[config.mk]
export PLATFORM = asap7
export DESIGN_NAME = pulse_width_decoder
export DESIGN_NICKNAME = d
export VERILOG_FILES = /design/src/rtl/pulse_width_decoder.sv
export SDC_FILE = /design/constraint.sdc
export NUM_CORES = 1
export LEC_CHECK = 0
export ABC_AREA = 1
export CORE_MARGIN = 2.5
export CORE_UTILIZATION = 30
export CORNER = WC
export DETAILED_ROUTE_END_ITERATION = 8
export DONT_BUFFER_PORTS = 1
export HOLD_SLACK_MARGIN = 3.0
export PLACE_DENSITY = 0.5
export SETUP_SLACK_MARGIN = 15.0
export SKIP_CTS_REPAIR_TIMING = 1
export SLEW_MARGIN = 20
export SYNTH_ARGS = -nofsm -noshare
export SYNTH_HDL_FRONTEND = slang
export SYNTH_SLANG_ARGS = --single-unit
[constraint.sdc]
# times in ps, capacitances in fF
create_clock -name clock -period 330 [get_ports clock]
set_clock_uncertainty 15 [all_clocks]
set_input_delay 66 -clock clock [delete_from_list [all_inputs] [get_ports clock]]
set_output_delay 66 -clock clock [all_outputs]
set_load 1 [all_outputs]
[src/rtl/pulse_width_decoder.sv]
// pulse_width_decoder: measures high-pulse widths on `in` and hands each one off over dav_/rfd
module pulse_width_decoder #(
  parameter int W = 8
) (
  input  logic         clock,
  input  logic         reset,
  input  logic         in,
  input  logic         rfd,
  output logic         dav_,
  output logic [W-1:0] data,
  output logic         overrun
);
  localparam logic [2:0] IDLE     = 3'd0;
  localparam logic [2:0] COUNT    = 3'd1;
  localparam logic [2:0] OFFER    = 3'd2;
  localparam logic [2:0] WAIT_ACK = 3'd3;
  localparam logic [2:0] WAIT_RFD = 3'd4;
  logic [2:0]   state_q, state_d;
  logic [W-1:0] count_q, count_d, data_q, data_d;
  logic         in_q, dav_q, dav_d, overrun_q, overrun_d, rise, busy;
  assign rise = in & ~in_q;
  // a new pulse while a result is still being handed off is lost, not queued
  assign busy = (state_q == OFFER) | (state_q == WAIT_ACK) | (state_q == WAIT_RFD);
  always_comb begin
    state_d   = state_q;
    count_d   = count_q;
    data_d    = data_q;
    dav_d     = dav_q;
    overrun_d = overrun_q | (rise & busy);
    case (state_q)
      IDLE: begin
        count_d = rise ? {{(W-1){1'b0}}, 1'b1} : count_q;
        state_d = rise ? COUNT : IDLE;
      end
      COUNT: begin
        count_d = in ? ((count_q == '1) ? count_q : count_q + 1'b1) : count_q;
        data_d  = in ? data_q : count_q;
        dav_d   = in ? dav_q : ~rfd;
        state_d = in ? COUNT : (rfd ? WAIT_ACK : OFFER);
      end
      OFFER: begin
        dav_d   = ~rfd;
        state_d = rfd ? WAIT_ACK : OFFER;
      end
      WAIT_ACK: begin
        dav_d   = ~rfd;
        state_d = rfd ? WAIT_ACK : WAIT_RFD;
      end
      WAIT_RFD: state_d = rfd ? IDLE : WAIT_RFD;
      default:  state_d = IDLE;
    endcase
  end
  always_ff @(posedge clock) begin
    if (reset) begin
      in_q      <= 1'b1;
      state_q   <= IDLE;
      count_q   <= '0;
      data_q    <= '0;
      dav_q     <= 1'b1;
      overrun_q <= 1'b0;
    end else begin
      in_q      <= in;
      state_q   <= state_d;
      count_q   <= count_d;
      data_q    <= data_d;
      dav_q     <= dav_d;
      overrun_q <= overrun_d;
    end
  end
  assign dav_    = dav_q;
  assign data    = data_q;
  assign overrun = overrun_q;
endmodule

# Word level (Yosys, flattened, before mapping)
# Cells that the tools add are included.
# word_totals
reg_bits,22
input_bits,4
out_inout_bits,10
word_cells,43
# classes
add_sub_neg,1
n_eq_ne,9
mux,12
n_bitwise,8
n_reduce_logical,7
# ops
cell,n
2-to-1 mux 8 bit,3
one-hot mux 8 bit (2 select lines),1
one-hot mux 3 bit (5 select lines),1
2-to-1 mux 3 bit,3
"adder 8 x 1 -> 8 bit, second input constant",1
"== test 8 bit, second input constant",1
"inequality test 2 bit, second input constant",4
"== test 3 x 2 -> 1 bit, second input constant",2
AND reduction 2 bit,2
AND reduction 4 bit,1
nonzero test 2 bit,2
"== test 3 x 1 -> 1 bit, second input constant",1
"== test 3 bit, second input constant",1
zero test 3 bit,1
2-to-1 mux 1 bit,3
inverter 1 bit,3
bitwise OR 1 bit,3
bitwise AND 1 bit,2
one-hot mux 1 bit (2 select lines),1
OR reduction 2 bit,1

# Depth between registers and ports, before layout
# Gate-level depths: netlist of the first run.
# logic_depth
ltp_word,5
depth_mapped,7
mapped_depth_nobuf,7

# Worst setup path after synthesis of the first run
# OpenSTA, ideal clock, no wires.
# synth_path
path_type,flip-flop to flip-flop
from,register state_q[1]
to,register count_q[0]
setup_time_ps,29.9
arrival_time_ps,319.2
required_time_ps,285.1
path_slack_ps,-34.1
stages_incl_launch_ff,7
n_path_buf,0
synth_period_minus_slack_ps,364.1
path_cell_list,DFFHQNx1 > NAND2x2 > AOI211x1 > OAI21x1 > INVx5 > NAND2x1 > AOI21x1
# synth_via
elab_chain_cells,3
word_cells_on_any_way,8
classes_between,eq/ne (4); mux (1); reduce/logical (3)
# synth_lines
element,line,source
start: declaration,18,"logic [2:0] state_q, state_d;"
start signal: assignment,63,state_q <= state_d;
== test 3 x 1 -> 1 bit / zero test 3 bit (equally long branches),30,case (state_q)
inequality test 2 bit (no line) / nonzero test 2 bit (equally long branches),--,
AND reduction 4 bit (no line),--,
end signal: assignment,64,count_q <= count_d;
end: declaration,19,"logic [W-1:0] count_q, count_d, data_q, data_d;"
# Several ways; a longest one is shown, not always the timed one.
# A chain may end at the register's enable or synchronous reset.

# Worst setup path after layout of the first run
# layout_path
from,register state_q[2]
to,register count_q[2]
# Same word-level chain as after synthesis.

==> flow_metrics.py, run 1 <==
metrics = {
    "status": {
        "status": "finished, violations left",
        "violations": "hold timing",
    },
    "clocking": {
        "clockBufferDepth": 2,
        "cts_htree_levels": 1,
        "cts.clk_slew.worst_paths_ps": 58,
        "clock-sinks": 22,
        "cts_root_buf": "BUFx2",
        "clock_latency_ps": 71,
        "cts_buffers": 3,
        "cts_tree": "built",
    },
    "hold_path": {
        "hp-class": "in -> reg",
    },
    "sta": {
        "slew_viol_final": 0,
        "setup_violations": 0,
        "finalCritPeriodShare": 0.999,
        "finalCriticalPeriod_ps": 330,
        "fmax_mhz": 3030,
        "tightest_slew_ps": 70.8,
        "worst_slack_ps": 0.200,
        "worst_hold_slack_ps": -41.8,
        "tns_ps": 0,
        "rsz0062_at_grt": "yes",
        "hold_viol": 17,
        "max_slew_margin": 0.779,
    },
    "detailed_routing": {
        "drtIter0Drc": 17,
        "vias": 1146,
        "routed_wl_um": 318,
        "top_layer": "M5",
        "antenna_left": 0,
        "first_pass_iters": 2,
        "route.m4.wl_um": 15,
        "drc": 0,
        "wl_per_cell_um": 1.45,
        "avgViaCountPerCell": 5.21,
        "drt-m2-wl_um": 139,
        "wl_m3_um": 154,
    },
    "worst_setup_path": {
        "crit_path_cell_trace": "NAND2x2, NOR2x2, NAND2x2, OAI21x1, BUFx6f, NAND2x1, AOI21x1",
        "cp.required_ps": 367,
        "r2r_slack_ps": 0.2,
        "critPathMaxStageDelay_ps": 102,
        "ff2ff_path_depth": 7,
        "start_kind": "flip-flop",
        "crit_end": "count_q[2]$_SDFFE_PP0P_",
        "r2r_start": "state_q[2]$_SDFF_PP0_",
        "criticalPathCategory": "reg -> reg",
        "critPathCaptureType": "flip-flop",
        "critical_path.max_fanout": 6,
        "crit_top_cell": "NAND2x2",
        "cpMaxStageDelayCell": "DFFHQNx1",
        "cp.arrival_ps": 366,
        "timing.rr.end": "count_q[2]$_SDFFE_PP0P_",
        "crit_start": "state_q[2]$_SDFF_PP0_",
    },
    "power_and_ir_drop": {
        "p_total_w": 0.000109,
        "p_leak_nw": 262,
        "vdd_drop_max_v": 0.00116,
        "power.density_nw_per_um2": 5150,
    },
    "synth": {
        "ys_types": 21,
        "netlist_instances": 142,
        "synth_warnings": 1,
        "ys_seq_area_frac": 0.371,
        "synth.net_count": 146,
        "syn_avg_cell_area_um2": 0.122,
        "synth_top_cell_area_share": 0.371,
        "synthesis.area_um2": 17.3,
        "ys_top_cells_by_area": "DFFHQNx1, AOI21x1, NAND2x1",
        "ys_seq_elements": 22,
        "synth_area_leader_cell": "DFFHQNx1",
    },
    "placement": {
        "placed_area_um2": 20.3,
        "gp_congestion": 0.542,
        "hpwl_um": 252,
        "place_ws_ps": 4.44,
        "dp.cells": 212,
        "io_buffers": 0,
    },
    "layout": {
        "diodes": 0,
        "area_growth_pct": 21.9,
        "finalNetCount": 172,
        "design_area_um2": 21.1,
        "drive_gt1_frac": 0.325,
        "finalNonFillerCells": 220,
        "final_common_cell": "INVx1",
        "layout_common_cells": "INVx1, BUFx2, DFFHQNx1, AOI21x1, NAND2x1",
    },
    "global_route": {
        "grt_pass1_vias": 1063,
        "grt_pass1_wl_um": 506,
        "grt_overflow": 0,
        "grt_max_degree": 19,
        "grt_usage": 0.0243,
    },
    "floorplanning": {
        "die_h_um": 12.6,
        "num_rows": 27,
        "die_x_um": 12.6,
        "ios": 14,
        "start_util": 0.316,
        "die-area_um2": 158,
        "core_um2": 54.7,
    },
    "job": {
        "drv_cap": 0,
    },
}
==> cells by family (layout without fill, tap and decap cells) <==
family	Yosys count	count (layout)	share of synthesized area
XOR/XNOR	1	1	0.00928
AO/OA/AOI/OAI	41	41	0.264
buffers and inverters	33	57	0.0945
flip-flops	22	22	0.371
AND/OR/NAND/NOR	45	45	0.261
==> report_power, final <==
group / internal [W] / switching (W) / leakage (nW)
registers: 0.0000648 / 0.00000136 / 57.7
clock network: 0.00000739 / 0.0000181 / 2.83
logic: 0.00000742 / 0.00000924 / 201
==> metal layers <==
layer  global-route usage  vias up
M7                      0        -
M6                      0        0
M5                0.00676        0
M4                 0.0123       13
M3                 0.0474       33
M2                 0.0512      609
M1                      -      491
==> registers in the layout, indices dropped and copies added (netlist names) <==
signal / flops
overrun: 1
in_q: 1
state_q: 3
data: 8
dav_: 1
count_q: 8
==> how the worst min path moves through the flow <==
stage | start | endpoint | slack [ps] | depth (start not counted)
after global routing | reset | count_q[0]$_SDFFE_PP0P_ | -49 | 1
after global placement | reset | count_q[0]$_SDFFE_PP0P_ | 46 | 1
final | reset | count_q[0]$_SDFFE_PP0P_ | -42 | 1
after detailed placement | reset | count_q[0]$_SDFFE_PP0P_ | 46 | 1
after CTS | reset | count_q[0]$_SDFFE_PP0P_ | -45 | 1
after floorplan | in | in_q$_SDFF_PP1_ | 58 | 2
==> synth_stat cells <==
cell type,number
INVx1,26
DFFHQNx1,22
AOI21x1,18
NAND2x1,18
AO21x1,11
NOR2x1,8
AND2x2,7
OA21x2,5
NOR2x2,4
OAI21x1,4
BUFx2,3
INVx2,3
NAND3x1,3
AND3x1,2
NAND2x2,2
AO31x2,1
AOI211x1,1
INVx5,1
OA211x2,1
OR3x1,1
XOR2x2,1
==> worst max-delay path, delay by kind of cell (launching register included) <==
kind	cells	cell delay, ps
DFF	1	102
and+or+nand+nor	4	91
AOI/OAI and AO/OA	2	58
buffers and inverters	1	44
==> metrics by stage <==
stage                     utilization  hold WS (ps)
final                           0.385         -41.8
after global routing            0.385         -49.2
after CTS                       0.375         -45.0
after detailed placement        0.371          45.8
after global placement          0.371          46.0
after floorplan                     -          58.0
==> layout make-up <==
class	count	area, um^2
timing repair buffer	24	1.98
clock buffer	3	0.219
fill	291	33.7
multi-input combinational	87	9.40
inverter	30	1.47
tap	54	1.57
sequential	22	6.42
Note: power is estimated with default switching activity, not from simulation.
==> run 2, diff against run 1 <==
Settings changed: CELL_PAD_IN_SITES_DETAIL_PLACEMENT set to 0, CELL_PAD_IN_SITES_GLOBAL_PLACEMENT set to 1, HOLD_SLACK_MARGIN 3.0 to 12.0, PLACE_DENSITY 0.5 to 0.59.
==> run 2 against run 1 <==
Effect of this change:
- the flow finishes with violations (hold timing, setup timing)
- die area is the same
- final cell count grew 0.91%
- worst setup slack lost 0.36 ps
- cell area grew 0.28%
- clock-buffer cell count grew 1
- sequential share of layout area shrank 0.084 points
- combinational power is essentially flat
- flip-flop and latch count is the same
- wire length shrank 3.8%
- worst hold slack lost 2.4 ps
- largest cell class unchanged
- largest power group unchanged
==> flow_metrics.py, run 2 (synthesis gave the netlist of run 1 again) <==
metrics = {
    "global_route": {
        "grt_usage": 0.0245,
        "grt_pass1_wl_um": 509,
        "grt_pass1_vias": 1118,
        "grt_max_degree": 19,
        "grt_overflow": 0,
    },
    "layout": {
        "design_area_um2": 21.1,
        "final_common_cell": "INVx1",
        "area_growth_pct": 22.3,
        "final.fill_count": 280,
        "diodes": 0,
        "regArea_um2": 6.42,
        "finalNetCount": 173,
        "layout_common_cells": "INVx1, BUFx2, DFFHQNx1, AOI21x1, NAND2x1",
        "multi_input_area_um2": 9.29,
        "finalNonFillerCells": 222,
        "drive_gt1_frac": 0.327,
    },
    "sta": {
        "finalCritPeriodShare": 1.00,
        "max_slew_margin": 0.782,
        "worst_hold_slack_ps": -44.1,
        "fmax_mhz": 3030,
        "slew_viol_final": 0,
        "finalCriticalPeriod_ps": 330,
        "hold_viol": 17,
        "rsz0062_at_grt": "yes",
        "tightest_slew_ps": 69.6,
        "worst_slack_ps": -0.161,
        "setup_violations": 1,
    },
    "power_and_ir_drop": {
        "p_sw_w": 0.0000297,
        "pwr-share-seq": 0.581,
        "power.density_nw_per_um2": 5390,
        "p_leak_nw": 261,
        "vdd_drop_max_v": 0.00128,
        "p_int_w": 0.0000839,
        "clockPowerShare": 0.271,
        "swShare": 0.261,
        "power_frac_comb": 0.147,
    },
    "placement": {
        "placed_area_um2": 20.3,
        "hpwl_um": 249,
        "dp.cells": 211,
        "io_buffers": 0,
        "gp_congestion": 0.507,
        "place_ws_ps": 3.13,
    },
    "detailed_routing": {
        "top_layer": "M5",
        "drtIter0Drc": 8,
        "drc": 0,
        "drt-m2-wl_um": 127,
        "avgViaCountPerCell": 5.09,
        "wl_per_cell_um": 1.38,
        "route.m4.wl_um": 12,
        "wl_m3_um": 160,
        "antenna_left": 0,
        "vias": 1130,
        "first_pass_iters": 2,
        "routed_wl_um": 306,
    },
    "clocking": {
        "cts.clk_slew.worst_paths_ps": 62,
        "cts_root_buf": "BUFx2",
        "cts_htree_levels": 1,
        "cts_buffers": 3,
        "clock-sinks": 22,
        "clockBufferDepth": 2,
        "clock_latency_ps": 72,
        "cts_tree": "built",
    },
    "floorplanning": {
        "ios": 14,
        "num_rows": 27,
        "start_util": 0.316,
        "die-area_um2": 158,
        "die_h_um": 12.6,
        "die_x_um": 12.6,
        "core_um2": 54.7,
    },
    "worst_setup_path": {
        "r2r_start": "state_q[2]$_SDFF_PP0_",
        "ff2ff_path_depth": 7,
        "critPathCaptureType": "flip-flop",
        "criticalPathCategory": "reg -> reg",
        "cp.arrival_ps": 367,
        "cp.required_ps": 367,
        "r2r_slack_ps": -0.2,
        "timing.rr.end": "count_q[3]$_SDFFE_PP0P_",
        "start_kind": "flip-flop",
        "critical_path.max_fanout": 6,
    },
    "status": {
        "status": "finished, violations left",
        "violations": "hold timing, setup timing",
    },
    "hold_path": {
        "hp-start": "reset",
        "hp-class": "in -> reg",
        "holdPathEnd": "count_q[1]$_SDFFE_PP0P_",
        "hold_path_depth": 1,
    },
    "job": {
        "drv_cap": 0,
    },
}
==> run 2: cell count changes in the layout (fill, tap and decap cells not counted), sizes merged <==
cell  delta
BUF      +2
==> run 2: worst max-delay path by stage <==
stage / startpoint / to / slack (ps) / cells after the start
6_report: state_q[2]$_SDFF_PP0_ / count_q[3]$_SDFFE_PP0P_ / -0.2 / 7
5_1_grt: state_q[2]$_SDFF_PP0_ / count_q[3]$_SDFFE_PP0P_ / -14 / 7
4_1_cts: state_q[1]$_SDFF_PP0_ / count_q[3]$_SDFFE_PP0P_ / -4 / 7
3_5_place_dp: state_q[1]$_SDFF_PP0_ / count_q[4]$_SDFFE_PP0P_ / 3 / 7
3_3_place_gp: state_q[1]$_SDFF_PP0_ / count_q[2]$_SDFFE_PP0P_ / 7 / 7
2_1_floorplan: state_q[1]$_SDFF_PP0_ / count_q[0]$_SDFFE_PP0P_ / -34 / 6
==> run 2: stage by stage <==
stage | setup TNS [ps] | power [W] | util
6_report | -0.161 | 0.000114 | 0.386
5_1_grt | -125 | 0.000117 | 0.386
4_1_cts | -15.6 | 0.000114 | 0.377
3_5_place_dp | 0 | 0.0000849 | 0.371
3_3_place_gp | 0 | 0.0000848 | 0.371
2_1_floorplan | -186 | 0.0000823 | -
==> run 2: critical path, stage by stage (launching register included) <==
cell and delay (ps):
DFFHQNx1 102, NAND2x2 27, NOR2x2 29, NAND2x2 19
OAI21x1 39, BUFx6f 44, NAND2x1 16, AOI21x1 19
==> run 2: final cells by class <==
| class | instances | area share |
|---|---|---|
| Clock buffer | 4 | 0.0159 |
| Sequential cell | 22 | 0.304 |
| Tap cell | 54 | 0.0745 |
| Inverter | 30 | 0.0697 |
| Multi-Input combinational cell | 87 | 0.440 |
| Timing Repair Buffer | 25 | 0.0966 |
==> run 2: layer usage <==
metal	vias up	global-route usage
M2	600	0.0511
M6	0	0
M1	494	-
M5	0	0.00651
M3	24	0.0523
M4	12	0.00761
M7	-	0
==> run 2: power by group through the flow <==
stage | registers, W | logic (W) | clock network, W
after global placement | 0.0000689 | 0.0000160 | 0
after floorplan | 0.0000691 | 0.0000133 | 0
after global routing | 0.0000664 | 0.0000179 | 0.0000331
final | 0.0000662 | 0.0000168 | 0.0000309
after CTS | 0.0000662 | 0.0000160 | 0.0000318
after detailed placement | 0.0000689 | 0.0000160 | 0
==> run 3, diff against run 2 <==
Settings changed: CORE_MARGIN 2.5 to 1.5, REMOVE_ABC_BUFFERS set to 1.
==> run 3 against run 2 <==
Effect of this change:
- the flow still finishes with violations (hold timing, setup timing)
- sequential power about the same
- sequential share of layout area grew 0.11 points
- final cell count rose by 0.45%
- worst setup slack worse by 3.7 ps
- critical endpoint is now count_q[2]$_SDFFE_PP0P_
==> flow_metrics.py, run 3 (synthesis gave the netlist of run 1 again) <==
metrics = {
    "worst_setup_path": {
        "crit_path_cell_trace": "NAND2x2, NOR2x2, NAND2x2, OAI21x1, BUFx6f, NAND2x1, AOI21x1",
        "cp.arrival_ps": 369,
        "cpMaxStageDelayCell": "DFFHQNx1",
        "critPathCaptureType": "flip-flop",
        "start_kind": "flip-flop",
        "critPathMaxStageDelay_ps": 101,
        "crit_top_cell": "NAND2x2",
        "crit_buf_inv": 1,
        "cp_top_family": "flip-flops",
        "criticalPathCategory": "reg -> reg",
        "cp.required_ps": 365,
        "critical_path.max_fanout": 4,
        "r2r_slack_ps": -4,
    },
    "layout": {
        "area_growth_pct": 21.9,
        "finalNetCount": 175,
        "final_common_cell": "BUFx2",
        "finalNonFillerCells": 223,
        "layout_common_cells": "BUFx2, INVx1, DFFHQNx1, AOI21x1, NAND2x1",
        "diodes": 0,
        "drive_gt1_frac": 0.337,
        "final.fill_count": 296,
    },
    "sta": {
        "fmax_mhz": 3000,
        "worst_slack_ps": -3.81,
        "finalCritPeriodShare": 1.01,
        "finalCriticalPeriod_ps": 334,
        "max_slew_margin": 0.759,
        "slew_viol_final": 0,
        "rsz0062_at_grt": "yes",
        "setup_violations": 4,
        "tightest_slew_ps": 77.3,
        "worst_hold_slack_ps": -41.7,
        "hold_viol": 17,
    },
    "floorplanning": {
        "num_rows": 27,
        "die_x_um": 10.6,
        "start_util": 0.313,
        "die-area_um2": 112,
        "die_h_um": 10.6,
        "core_um2": 55.1,
        "ios": 14,
    },
    "detailed_routing": {
        "drc": 0,
        "drtIter0Drc": 15,
        "routed_wl_um": 296,
        "first_pass_iters": 3,
        "avgViaCountPerCell": 5.02,
        "antenna_left": 0,
        "vias": 1119,
        "wl_per_cell_um": 1.33,
    },
    "hold_path": {
        "hp-class": "in -> reg",
    },
    "placement": {
        "gp_congestion": 0.496,
        "dp.cells": 213,
        "io_buffers": 0,
        "hpwl_um": 236,
        "place_ws_ps": -0.281,
    },
    "clocking": {
        "cts_root_buf": "BUFx2",
        "cts_htree_levels": 1,
        "cts_tree": "built",
        "clock-sinks": 22,
        "cts_buffers": 3,
        "cts.clk_slew.worst_paths_ps": 57,
        "clock_latency_ps": 70,
        "clockBufferDepth": 2,
    },
    "power_and_ir_drop": {
        "power.density_nw_per_um2": 5140,
        "p_leak_nw": 256,
        "vdd_drop_max_v": 0.00117,
    },
    "status": {
        "status": "finished, violations left",
        "violations": "hold timing, setup timing",
    },
    "global_route": {
        "grt_usage": 0.0341,
        "grt_pass1_vias": 1116,
        "grt_max_degree": 19,
        "grt_pass1_wl_um": 496,
        "grt_overflow": 0,
    },
    "job": {
        "drv_cap": 0,
    },
}
## run 3: cell type report
| type | count | area (um^2) | area share |
|---|---|---|---|
| tap | 54 | 1.57 | 0.0748 |
| timing repair buffer | 27 | 2.07 | 0.0983 |
| clock buffer | 3 | 0.219 | 0.0104 |
| inverter | 30 | 1.43 | 0.0679 |
| sequential | 22 | 6.42 | 0.305 |
| multi-input combinational | 87 | 9.35 | 0.444 |
## run 3: per-layer routing
layer,vias up,global-route usage,wire length (um)
M3,32,0.0656,139
M7,-,0,0
M4,12,0.0133,15
M1,497,-,-
M6,0,0,0
M5,0,0.0119,12
M2,578,0.0749,128
## run 3: through the flow
step / TNS, ps / area (um^2) / total power [W] / utilization
after floorplan: -521 / 17.1 / 0.0000808 / -
after global placement: 0 / 20.1 / 0.0000843 / 0.365
after detailed placement: -0.281 / 20.1 / 0.0000844 / 0.365
after CTS: -35.7 / 20.4 / 0.000108 / 0.369
after global routing: -186 / 21.1 / 0.000113 / 0.382
final: -7.22 / 21.1 / 0.000108 / 0.382
## run 3: report_power, final
part / leakage, nW / internal (W) / switching (W)
clock network: 2.83 / 0.00000739 / 0.0000177
logic: 195 / 0.00000743 / 0.00000937
registers: 57.7 / 0.0000647 / 0.00000131
total: 256 / 0.0000796 / 0.0000284
## run 3: final timing paths
path | cells after the start | from | endpoint
worst max-delay path | 7 | state_q[2]$_SDFF_PP0_ | count_q[2]$_SDFFE_PP0P_
worst min-delay path | 1 | reset | count_q[3]$_SDFFE_PP0P_
worst max register to register | 7 | state_q[2]$_SDFF_PP0_ | count_q[2]$_SDFFE_PP0P_
worst min register to register | 1 | overrun$_SDFF_PP0_ | overrun$_SDFF_PP0_
